$ cat config.mk
export PLATFORM = ihp-sg13g2
export DESIGN_NAME = filt1_tx_flat
export DESIGN_NICKNAME = d
export VERILOG_FILES = /design/src/rtl/filt_pkg.sv /design/src/rtl/filt1_tx_if.sv /design/src/rtl/filt1_tx.sv /design/src/flat_wrapper.sv
export SDC_FILE = /design/constraint.sdc
export NUM_CORES = 1
export LEC_CHECK = 0
export CORE_AREA = 20 20 83 86
export DETAILED_ROUTE_END_ITERATION = 16
export DIE_AREA = 0 0 103 106
export DONT_BUFFER_PORTS = 1
export GPL_TIMING_DRIVEN = 0
export RECOVER_POWER = 50
export SLEW_MARGIN = 15
export SYNTH_ARGS = -nofsm -noshare
export SYNTH_HDL_FRONTEND = slang
export SYNTH_SLANG_ARGS = --single-unit
$ cat constraint.sdc
create_clock -name clk -period 1.16 [get_ports clk]
set_input_delay 0.058 -clock clk [delete_from_list [all_inputs] [get_ports clk]]
set_output_delay 0.058 -clock clk [all_outputs]
set_load 0.02 [all_outputs]
$ cat src/rtl/filt_pkg.sv
// Shared types and constants for the filt1 line transmitter.
// Latency: n/a (declarations only).
// Backpressure: n/a.
package filt_pkg;

    // Transmitter FSM; one-hot so that a corrupted register is detectable.
    typedef enum logic [1:0] {
        ST_IDLE = 2'b01,
        ST_HOLD = 2'b10
    } filt_state_t;

    // Run length the receiving filter needs before it accepts a level.
    localparam int FILT_RUN     = 3;
    localparam int HOLD_DEFAULT = 4;

endpackage

$ cat src/rtl/filt1_tx_if.sv
// Symbol handshake plus line-side outputs of the filt1 transmitter.
// Latency: n/a (wiring only).
// Backpressure: in_ready from the slave gates each in_valid/in_data transfer.
interface filt1_tx_if;
    logic in_valid;
    logic in_data;
    logic in_ready;
    logic y;
    logic busy;
    logic done;

    modport master (
        output in_valid,
        output in_data,
        input  in_ready,
        input  y,
        input  busy,
        input  done
    );

    modport slave (
        input  in_valid,
        input  in_data,
        output in_ready,
        output y,
        output busy,
        output done
    );
endinterface

$ cat src/rtl/filt1_tx.sv
// Drives each accepted symbol on y for HOLD cycles so a run-length filter receiver can see it.
// Latency: symbol accepted in cycle t is on y in cycles t+1..t+HOLD.
// Backpressure: in_ready only in IDLE or the last hold cycle; back-to-back symbols leave no gap.
module filt1_tx
    import filt_pkg::*;
#(
    parameter int   HOLD    = HOLD_DEFAULT,
    parameter logic RST_LVL = 1'b0
) (
    input  logic      clk,
    input  logic      rst,
    filt1_tx_if.slave bus
);

    localparam int              CW       = $clog2(HOLD);
    localparam logic [CW-1:0]   CNT_LAST = CW'(HOLD - 1);

    // A hold shorter than the receiver's run length would be filtered away.
    generate
        if (HOLD < FILT_RUN || HOLD > 255) begin : g_bad_hold
            $error("filt1_tx: HOLD must lie in %0d..255", FILT_RUN);
        end
    endgenerate

    filt_state_t    r_state;
    logic [CW-1:0]  r_cnt;
    logic           r_y;
    logic           r_busy;

    logic           w_last;
    logic           w_ready;
    logic           w_xfer;

    // Ready depends only on state and counter so it never loops back through in_valid.
    assign w_last  = (r_state == ST_HOLD) && (r_cnt == CNT_LAST);
    assign w_ready = (r_state == ST_IDLE) || w_last;
    assign w_xfer  = bus.in_valid && w_ready;

    assign bus.in_ready = w_ready;
    assign bus.done     = w_last;
    assign bus.y        = r_y;
    assign bus.busy     = r_busy;

    // FSM, hold counter and line register; y keeps its level in IDLE.
    always_ff @(posedge clk or posedge rst) begin
        if (rst) begin
            r_state <= ST_IDLE;
            r_cnt   <= '0;
            r_y     <= RST_LVL;
            r_busy  <= 1'b0;
        end else begin
            case (r_state)
                ST_IDLE: begin
                    if (w_xfer) begin
                        r_state <= ST_HOLD;
                        r_cnt   <= '0;
                        r_y     <= bus.in_data;
                        r_busy  <= 1'b1;
                    end
                end
                ST_HOLD: begin
                    if (!w_last) begin
                        r_cnt <= r_cnt + 1'b1;
                    end else if (w_xfer) begin
                        // Next symbol starts directly, no idle cycle on the line.
                        r_cnt <= '0;
                        r_y   <= bus.in_data;
                    end else begin
                        r_state <= ST_IDLE;
                        r_cnt   <= '0;
                        r_busy  <= 1'b0;
                    end
                end
                default: begin
                    // Illegal encoding: recover to IDLE without disturbing the line.
                    r_state <= ST_IDLE;
                    r_cnt   <= '0;
                    r_busy  <= 1'b0;
                end
            endcase
        end
    end

endmodule

$ cat src/flat_wrapper.sv
// flat-port wrapper written by rule: the top's interface ports become plain ports
module filt1_tx_flat import filt_pkg::*;
#(
    parameter int   HOLD    = HOLD_DEFAULT,
    parameter logic RST_LVL = 1'b0
)
  (clk, rst, bus_in_valid, bus_in_data, bus_in_ready, bus_y, bus_busy, bus_done);
  filt1_tx_if bus_i ();
  input  logic clk;
  input  logic rst;
  input wire logic [$bits(bus_i.in_valid)-1:0] bus_in_valid;
  input wire logic [$bits(bus_i.in_data)-1:0] bus_in_data;
  output wire logic [$bits(bus_i.in_ready)-1:0] bus_in_ready;
  output wire logic [$bits(bus_i.y)-1:0] bus_y;
  output wire logic [$bits(bus_i.busy)-1:0] bus_busy;
  output wire logic [$bits(bus_i.done)-1:0] bus_done;
  assign bus_i.in_valid = bus_in_valid;
  assign bus_i.in_data = bus_in_data;
  assign bus_in_ready = bus_i.in_ready;
  assign bus_y = bus_i.y;
  assign bus_busy = bus_i.busy;
  assign bus_done = bus_i.done;
  filt1_tx #(.HOLD(HOLD), .RST_LVL(RST_LVL)) u_core (.clk(clk), .rst(rst), .bus(bus_i));
endmodule
==> metrics.txt, run 1 <==
Tot GR Track Use 1.233%; DP Wirelength 689 um; part of the power in registers approximately two thirds; Post-synth top cells dfrbpq_1 (5), o21ai_1 (4), inv_1 (3); Fill cells between 200 and 300; # rows 16; FF-to-FF End u_core.bus.y$_DFFE_PP0P_; Post-CTS Repair Setup Buffers 0; die span in y about 110 um; Synth Flop Type dfrbpq_1; Clock transition at path regs 0.04 ns; Worst-Skew Late Latency 0.14 ns; Min-Delay Path Class primary input to register; core box area between 3000 and 4000 um2; Initial Utilization between 10% and 20%; PortBufs 0; routability cong. 0.4792; largest vdd supply drop roughly 1.8 mV; Final period util 81.49%; post-synth net total 28; post-layout minimum cycle time 0.9453 ns; Hold Fails Final Rpt 0; hold endpoint u_core.bus.busy$_DFFE_PP0P_; GR Overflow Total 0; vias per inst 5.964; CTS Buffer Depth 2; crit path buf inv count 0; share of layout cells above drive strength 1 between 10% and 20%; Power per Cell Area 1289 nW/um2; Syn Area/Cell between 15 and 20 um2; vias 167; crit path cell chain and4_1 > or2_1; Final Net Count 33; crit end category primary output; Critical Path Fanout Max 6; Pre-antenna DRT Iters 2; delay-heaviest family, CP simple AND/OR/NAND/NOR gates; Design Power ~0.59 mW; Relative slew margins between 90% and 100%; Critical Path AT between 0.8 and 0.9 ns; diode count 0; CTS tree built; WP data required 1.10 ns; r2r startpoint u_core.bus.busy$_DFFE_PP0P_; number of well taps 0; crit path launch type register; Register-to-Register Path Depth 3; Switching Share a little over a quarter; TritonCTS buffer count 3; fin cells 28; Hold Path Depth 2; final slew viol count 0; Synthesis Warnings 1; clk sinks 5; Yosys top cell by area dfrbpq_1; Gate power share 18.1%; final setup vio count 0; Remaining DRCs 0; Max Freq 1.058 GHz; CTS root buf buf_2; Placed Cells incl. Taps 24; post-CTS sizing 0; H-tree Lvls 1; Tightest Pin Transition 0.1789 ns; Final Skew 0.002398 ns; Routed Antenna Nets 0; 1st-iter DRT viols 5; initial antenna violation count 0; hold_buf cts 0; Crit Path Class register to primary output; pin count of the biggest net entering global routing 7; vias in the first global route 192; Layout area overhead 7.725%; P_int 0.4257 mW; WL final 814 um; Die Wd 103 um; min-delay src bus_in_valid; pins over their fanout limit 0; register area share after synthesis 57.94%; leak pwr a little over 200 nW; Cell variety after synth 12; post-synth top area share 57.94%; # IOs 8; RSZ-0062 raised after global routing false; clock power share 16.4%; WL per Instance 29.07 um; cell area after synthesis roughly 420 um2; flop-to-flop setup slack between 0.2 and 0.25 ns; Max Cap Viol 0; first-pass GRT wire length between 1000 and 1500 um; TNS Setup 0 ns; post-synthesis cell count 24; CP max-delay cell and4_1; Seq cells post-synth 5; CP max stage delay 0.30 ns; net switching power 0.1609 mW; most frequent cell after synthesis dfrbpq_1; die area 10,920 um2; status completed; top area cells in the synthesized netlist dfrbpq_1 (58%), o21ai_1 (8.6%), mux2_1 (4.3%), nor3_1 (4.3%), or2_1 (4.3%)
-- cell type report --
cell class | instances | area [um2] | area share [%]
Inverter | 3 | 16.33 | 3.586
Multi-Input combinational cell | 16 | 161.5 | 35.46
Clock inverter | 1 | 5.443 | 1.195
Sequential cell | 5 | 244.9 | 53.78
Clock buffer | 3 | 27.22 | 5.976
-- power by group through the flow --
| stage | Sequential [mW] | Combinational, mW | Clock [mW] |
|---|---|---|---|
| after CTS | 0.388 | 0.108 | 0.100 |
| after floorplan | 0.374 | 0.0925 | 0 |
| after global placement | 0.388 | 0.105 | 0 |
| after detailed placement | 0.390 | 0.109 | 0 |
| after global routing | 0.394 | 0.117 | 0.106 |
| final | 0.384 | 0.106 | 0.0963 |
-- worst max path at each step --
stage | startpoint | endpoint | cells past startpoint
CTS | u_core.bus.busy$_DFFE_PP0P_ | bus_in_ready | 2
finish | u_core.bus.busy$_DFFE_PP0P_ | bus_in_ready | 2
floorplan | u_core.bus.busy$_DFFE_PP0P_ | u_core.bus.y$_DFFE_PP0P_ | 3
global route | u_core.bus.busy$_DFFE_PP0P_ | bus_in_ready | 2
detailed placement | u_core.bus.busy$_DFFE_PP0P_ | u_core.bus.y$_DFFE_PP0P_ | 3
global placement | u_core.bus.busy$_DFFE_PP0P_ | u_core.bus.y$_DFFE_PP0P_ | 3
-- through the flow --
step | utilization (%) | area, um2 | worst slack [ns] | hold slack (ns)
2_1_floorplan | - | 422.8 | 0.3056 | 0.1667
3_3_place_gp | 11.20 | 422.8 | 0.2333 | 0.1751
3_5_place_dp | 11.20 | 422.8 | 0.2306 | 0.1794
4_1_cts | 12.07 | 455.4 | 0.1866 | 0.02335
5_1_grt | 12.07 | 455.4 | 0.1511 | 0.02650
6_report | 12.07 | 455.4 | 0.2147 | 0.02736
-- per-layer routing --
metal   vias up  wire [um]  GRT usage [%]
Metal2       73        449          2.713
Metal4        0          0              0
Metal5        -          0              0
Metal1       94          -              -
Metal3        0        364          2.271
-- flip-flops by register name, summed over array words and instances (netlist names) --
name             flops
u_core.bus.busy      1
u_core.r_state       1
u_core.bus.y         1
u_core.r_cnt         2
-- cells in the final DEF, fill, tap and decap left out --
cell type / Yosys / final
a21oi_1: 1 / 1
and4_1: 1 / 1
buf_2: 0 / 3
dfrbpq_1: 5 / 5
inv_1: 3 / 4
mux2_1: 1 / 1
nand2_1: 2 / 2
nand3b_1: 1 / 1
nor2_1: 1 / 1
nor3_1: 2 / 2
o21ai_1: 4 / 4
or2_1: 2 / 2
or3_1: 1 / 1
-- cells by family after synthesis --
logic type / synth area share (%)
AO/OA/AOI/OAI: 10.73
buffers and inverters: 3.863
flip-flops: 57.94
multiplexers: 4.292
AND/OR/NAND/NOR: 23.18
No activity file was read; power rests on OpenSTA's default activity.
==> run 2: changes to the inputs <==
clock period = 0.99 ns   (was 1.16 ns; I/O delays follow)
==> metrics.txt, run 2 (synthesized netlist as in run 1, its figures left out) <==
status completed; vias 167 (unchanged); Metal2 Use GR 2.713% (unchanged); WP data required 0.94 ns (-0.16 ns); Pre-antenna DRT Iters 2 (unchanged); share of layout cells above drive strength 1 14.29% (+3.6 points); GRT busiest layer Metal2; hold_buf cts 0 (unchanged); GR Overflow Total 0 (unchanged); Critical Path AT 0.86 ns (-0.03 ns); die span in y 106 um (unchanged); final worst slack 0.07733 ns (-0.1374 ns); pin count of the biggest net entering global routing 7 (unchanged); final setup vio count 0 (unchanged); Initial Utilization 11.20% (unchanged); TNS Setup 0 ns (unchanged); Routed Antenna Nets 0 (unchanged); Register-to-Register Path Depth 3 (unchanged); Remaining DRCs 0 (unchanged); Hold WS 0.01886 ns (-0.008500 ns); H-tree Lvls 1 (unchanged); CTS tree built; Tot GR Track Use 1.233% (unchanged); vias in the first global route 192 (unchanged); routing usage on Metal4 0% (unchanged); core box area 3774 um2 (unchanged); 1st-iter DRT viols 5 (unchanged); WL per Instance 29.07 um (unchanged); RSZ-0062 raised after global routing false; die area 10,920 um2 (unchanged); Final Skew 0.002398 ns (unchanged); GRT Metal3 Usage 2.271% (unchanged); Power per Cell Area 1504 nW/um2 (+17%); Die Wd 103 um (unchanged); CTS Buffer Depth 2 (unchanged); Tightest Pin Transition 0.1788 ns (-0.0001023 ns); # rows 16 (unchanged); vias per inst 5.964 (unchanged); max reg flops 2 (unchanged); Min-Delay Path Class primary input to register; Hold Path Depth 2 (unchanged); # IOs 8 (unchanged); diode count 0 (unchanged); Crit Path Class register to primary output; Relative slew margins 92.87% (about the same); DP Wirelength 689 um (unchanged); Max Freq 1.096 GHz; pre-CTS setup slack 0.06062 ns (-0.1700 ns); largest vdd supply drop 2.113 mV (+17%); crit path launch type register; number of well taps 0 (unchanged); initial antenna violation count 0 (unchanged); PortBufs 0 (unchanged); Worst-Skew Late Latency 0.14 ns (about the same); commonest non-fill, non-tap cell in the layout dfrbpq_1; pins over their fanout limit 0 (unchanged); Hold Fails Final Rpt 0 (unchanged); CTS root buf buf_2; clk sinks 5 (unchanged); crit end category primary output; Largest Register u_core.r_cnt; first-pass GRT wire length 1202 um (unchanged); routability cong. 0.4792 (unchanged); final slew viol count 0 (unchanged); Clock transition at path regs 0.04 ns (about the same); Final period util 92.19%; WL final 814 um (unchanged); Design Power 0.6876 mW (+17%); TritonCTS buffer count 3 (unchanged); Final Net Count 33 (unchanged); post-layout minimum cycle time slightly above 0.9 ns; Max Cap Viol 0 (unchanged); most frequent cells in the layout dfrbpq_1 (5), inv_1 (4), o21ai_1 (4); Layout area overhead 8.155%; leak pwr 205.0 nW (about the same); Fill cells 295 (-0.34%); Critical Path Fanout Max 6 (unchanged)
run 2: worst paths after layout:
check                      slack (ns)                          end                        start
setup reg to reg                 0.08     u_core.bus.y$_DFFE_PP0P_  u_core.bus.busy$_DFFE_PP0P_
max in group asynchronous        0.80     u_core.bus.y$_DFFE_PP0P_                          rst
min in group asynchronous        0.16  u_core.bus.busy$_DFFE_PP0P_                          rst
hold reg to reg                  0.36  u_core.r_cnt[0]$_DFFE_PP0P_  u_core.r_cnt[0]$_DFFE_PP0P_
hold / removal                   0.02  u_core.bus.busy$_DFFE_PP0P_                 bus_in_valid
setup / recovery                 0.08                 bus_in_ready  u_core.bus.busy$_DFFE_PP0P_
run 2: cell type report:
class                           instances  area [um2]  share of cell area [%]
Sequential cell                         5       244.9                   53.57
Multi-Input combinational cell         16       163.3                   35.71
Clock buffer                            3       27.22                   5.952
Inverter                                3       16.33                   3.571
Clock inverter                          1       5.443                   1.190
run 2: routing by layer:
layer   routed length, um  share of wire [%]
Metal5                  0                  0
Metal4                  0                  0
Metal3                364                 45
Metal2                449                 55
run 2: worst max-delay path, cell delays in order, from the launching register on:
cell      delay (ns)
dfrbpq_1        0.28
and4_2          0.29
or2_1           0.15
run 2: report_power, final:
part | total (mW) | switching (mW) | internal (mW)
Sequential | 0.450 | 0.0688 | 0.382
Clock | 0.113 | 0.0502 | 0.0624
Combinational | 0.124 | 0.0696 | 0.0549
Total | 0.688 | 0.189 | 0.499
run 2: timing repair:
| item | 4_1_cts | 5_1_grt |
|---|---|---|
| gates resized for setup | 0 | 1 |
| setup buffers | 0 | 0 |
| endpoints found under the setup margin | 0 | 1 |
run 2: through the flow:
step                cells  cell area (um2)  utilization (%)
floorplan              24            422.8                -
global placement       24            422.8            11.20
detailed placement     24            422.8            11.20
CTS                    28            455.4            12.07
global route           28            457.2            12.12
finish                 28            457.2            12.12
==> run 3: changes to the inputs <==
GPL_TIMING_DRIVEN = unset   (was 0)
==> metrics.txt, run 3 (synthesized netlist as in run 1, its figures left out) <==
FF-to-FF End u_core.bus.y$_DFFE_PP0P_; min-delay src bus_in_valid; Remaining DRCs 0 (unchanged); Routed Antenna Nets 0 (unchanged); clock power share 16.5% (about the same); commonest non-fill, non-tap cell in the layout dfrbpq_1; Final Net Count 35 (+6.1%); largest vdd supply drop 3.164 mV (+50%); Crit Path Class register to primary output; flop-to-flop setup slack 0.24 ns (+0.16 ns); WL per Instance 27.23 um (-6.3%); Critical Path Fanout Max 6 (unchanged); crit path launch type register; Final Skew 0.003190 ns (+0.0007927 ns); Worst-Skew Late Latency 0.14 ns (about the same); routability cong. 0.4788 (about the same); Post-CTS Repair Setup Buffers 0 (unchanged); Power per Cell Area 1480 nW/um2 (-1.6%); Gate power share 20.5% (+2.4 points); Final period util 91.41% (-0.78 points); max reg flops 2 (unchanged); vias per inst 6.033 (+1.2%); pin count of the biggest net entering global routing 7 (unchanged); fin cells 30 (+7.1%); Layout area overhead 11.16%; Die Wd 103 um (unchanged); Tightest Pin Transition 0.1499 ns (-0.02882 ns); Largest Register u_core.r_cnt; die area 10,920 um2 (unchanged); crit path cell chain and4_1 > buf_1 > or2_1; Relative slew margins 94.02% (+1.1 points); CP max stage delay 0.23 ns (-0.06 ns); Initial Utilization 11.20% (unchanged); final slew viol count 0 (unchanged); Max Freq 1.105 GHz (+0.85%); DP Wirelength 670.9 um (-2.6%); leak pwr 206.7 nW (+0.84%); most frequent cells in the layout dfrbpq_1 (5), inv_1 (4), o21ai_1 (4); Placed Cells incl. Taps 26 (+8.3%); Hold Fails Final Rpt 0 (unchanged); share of layout cells above drive strength 1 10.00% (-4.3 points); CTS Buffer Depth 2 (unchanged); first-pass GRT wire length 1180 um (-1.8%); status completed; post-CTS sizing 0 (unchanged); hold endpoint u_core.bus.busy$_DFFE_PP0P_; WP data required 0.94 ns (about the same); part of the power in registers 63.0% (-2.5 points); post-layout minimum cycle time 0.9050 ns (-0.007713 ns); Register-to-Register Path Depth 3 (unchanged); Hold Path Depth 2 (unchanged); Area after DPL 437.3 um2 (+3.4%); net switching power 0.1916 mW (+1.6%); # rows 16 (unchanged); number of well taps 0 (unchanged); Hold WS 0.03341 ns (+0.01455 ns); CTS tree built; vias 181 (+8.4%); Min-Delay Path Class primary input to register; final setup vio count 0 (unchanged); TritonCTS buffer count 3 (unchanged); pins over their fanout limit 0 (unchanged); P_int 0.5039 mW (+1.0%); Max Cap Viol 0 (unchanged); PortBufs 0 (unchanged); hold_buf cts 0 (unchanged); WL final 817 um (+0.37%); CP max-delay cell dfrbpq_1; CTS root buf buf_2; crit end category primary output; RSZ-0062 raised after global routing false; Switching Share 27.54% (+0.12 points); clk sinks 5 (unchanged); vias in the first global route 183 (-4.7%); initial antenna violation count 0 (unchanged); TNS Setup 0 ns (unchanged); Pre-antenna DRT Iters 2 (unchanged); Critical Path AT 0.86 ns (about the same); r2r startpoint u_core.bus.busy$_DFFE_PP0P_; # IOs 8 (unchanged); H-tree Lvls 1 (unchanged); core box area 3774 um2 (unchanged); Tot GR Track Use 1.223% (-0.0096 points); GR Overflow Total 0 (unchanged); post-route cell area 469.9 um2 (+2.8%); die span in y 106 um (unchanged); diode count 0 (unchanged); Clock transition at path regs 0.04 ns (about the same); 1st-iter DRT viols 3 (-2)
[run 3: cell types whose count changed in the layout (fill, tap and decap cells not counted), sizes merged]
cell and change:
buf +2
[run 3: worst max path at each step]
| stage | depth (start not counted) | startpoint | to | slack, ns |
|---|---|---|---|---|
| 2_1_floorplan | 3 | u_core.bus.busy$_DFFE_PP0P_ | u_core.bus.y$_DFFE_PP0P_ | 0.14 |
| 3_3_place_gp | 3 | u_core.bus.busy$_DFFE_PP0P_ | bus_in_ready | 0.23 |
| 3_5_place_dp | 3 | u_core.bus.busy$_DFFE_PP0P_ | bus_in_ready | 0.24 |
| 4_1_cts | 3 | u_core.bus.busy$_DFFE_PP0P_ | bus_in_ready | 0.07 |
| 5_1_grt | 3 | u_core.bus.busy$_DFFE_PP0P_ | bus_in_ready | 0.04 |
| 6_report | 3 | u_core.bus.busy$_DFFE_PP0P_ | bus_in_ready | 0.09 |
[run 3: worst max-delay path: cells and delay by family (launching register included)]
kind / cells / cell delay [ns]
buffers and inverters: 1 / 0.14
flip-flops: 1 / 0.23
AND/OR/NAND/NOR: 2 / 0.34
[run 3: area by class of cell]
| class | instances | area, um2 |
|---|---|---|
| fill | 283 | 3304 |
| sequential | 5 | 244.9 |
| multi-input combinational | 16 | 161.5 |
| clock buffer | 3 | 27.22 |
| inverter | 3 | 16.33 |
| timing repair buffer | 2 | 14.52 |
| clock inverter | 1 | 5.443 |
[run 3: per-stage QoR]
stage / util (%) / power, mW / worst slack (ns)
3_5_place_dp: 11.59 / 0.5884 / 0.2373
5_1_grt: 12.45 / 0.7331 / 0.03795
6_report: 12.45 / 0.6957 / 0.08504
3_3_place_gp: 11.59 / 0.5843 / 0.2343
4_1_cts: 12.45 / 0.7039 / 0.07065
2_1_floorplan: - / 0.5460 / 0.1356
[run 3: power by group through the flow]
stage | Combinational [mW] | Sequential [mW] | Clock, mW
6_report | 0.142 | 0.438 | 0.115
2_1_floorplan | 0.108 | 0.438 | 0
5_1_grt | 0.156 | 0.447 | 0.131
4_1_cts | 0.145 | 0.441 | 0.118
3_3_place_gp | 0.143 | 0.441 | 0
3_5_place_dp | 0.144 | 0.444 | 0
[run 3: routing by layer]
layer   up-vias  wire [um]  global-route usage (%)
Metal1       97          -                       -
Metal2       84        428                   2.483
Metal3        0        389                   2.403
Metal4        0          0                       0
Metal5        -          0                       0
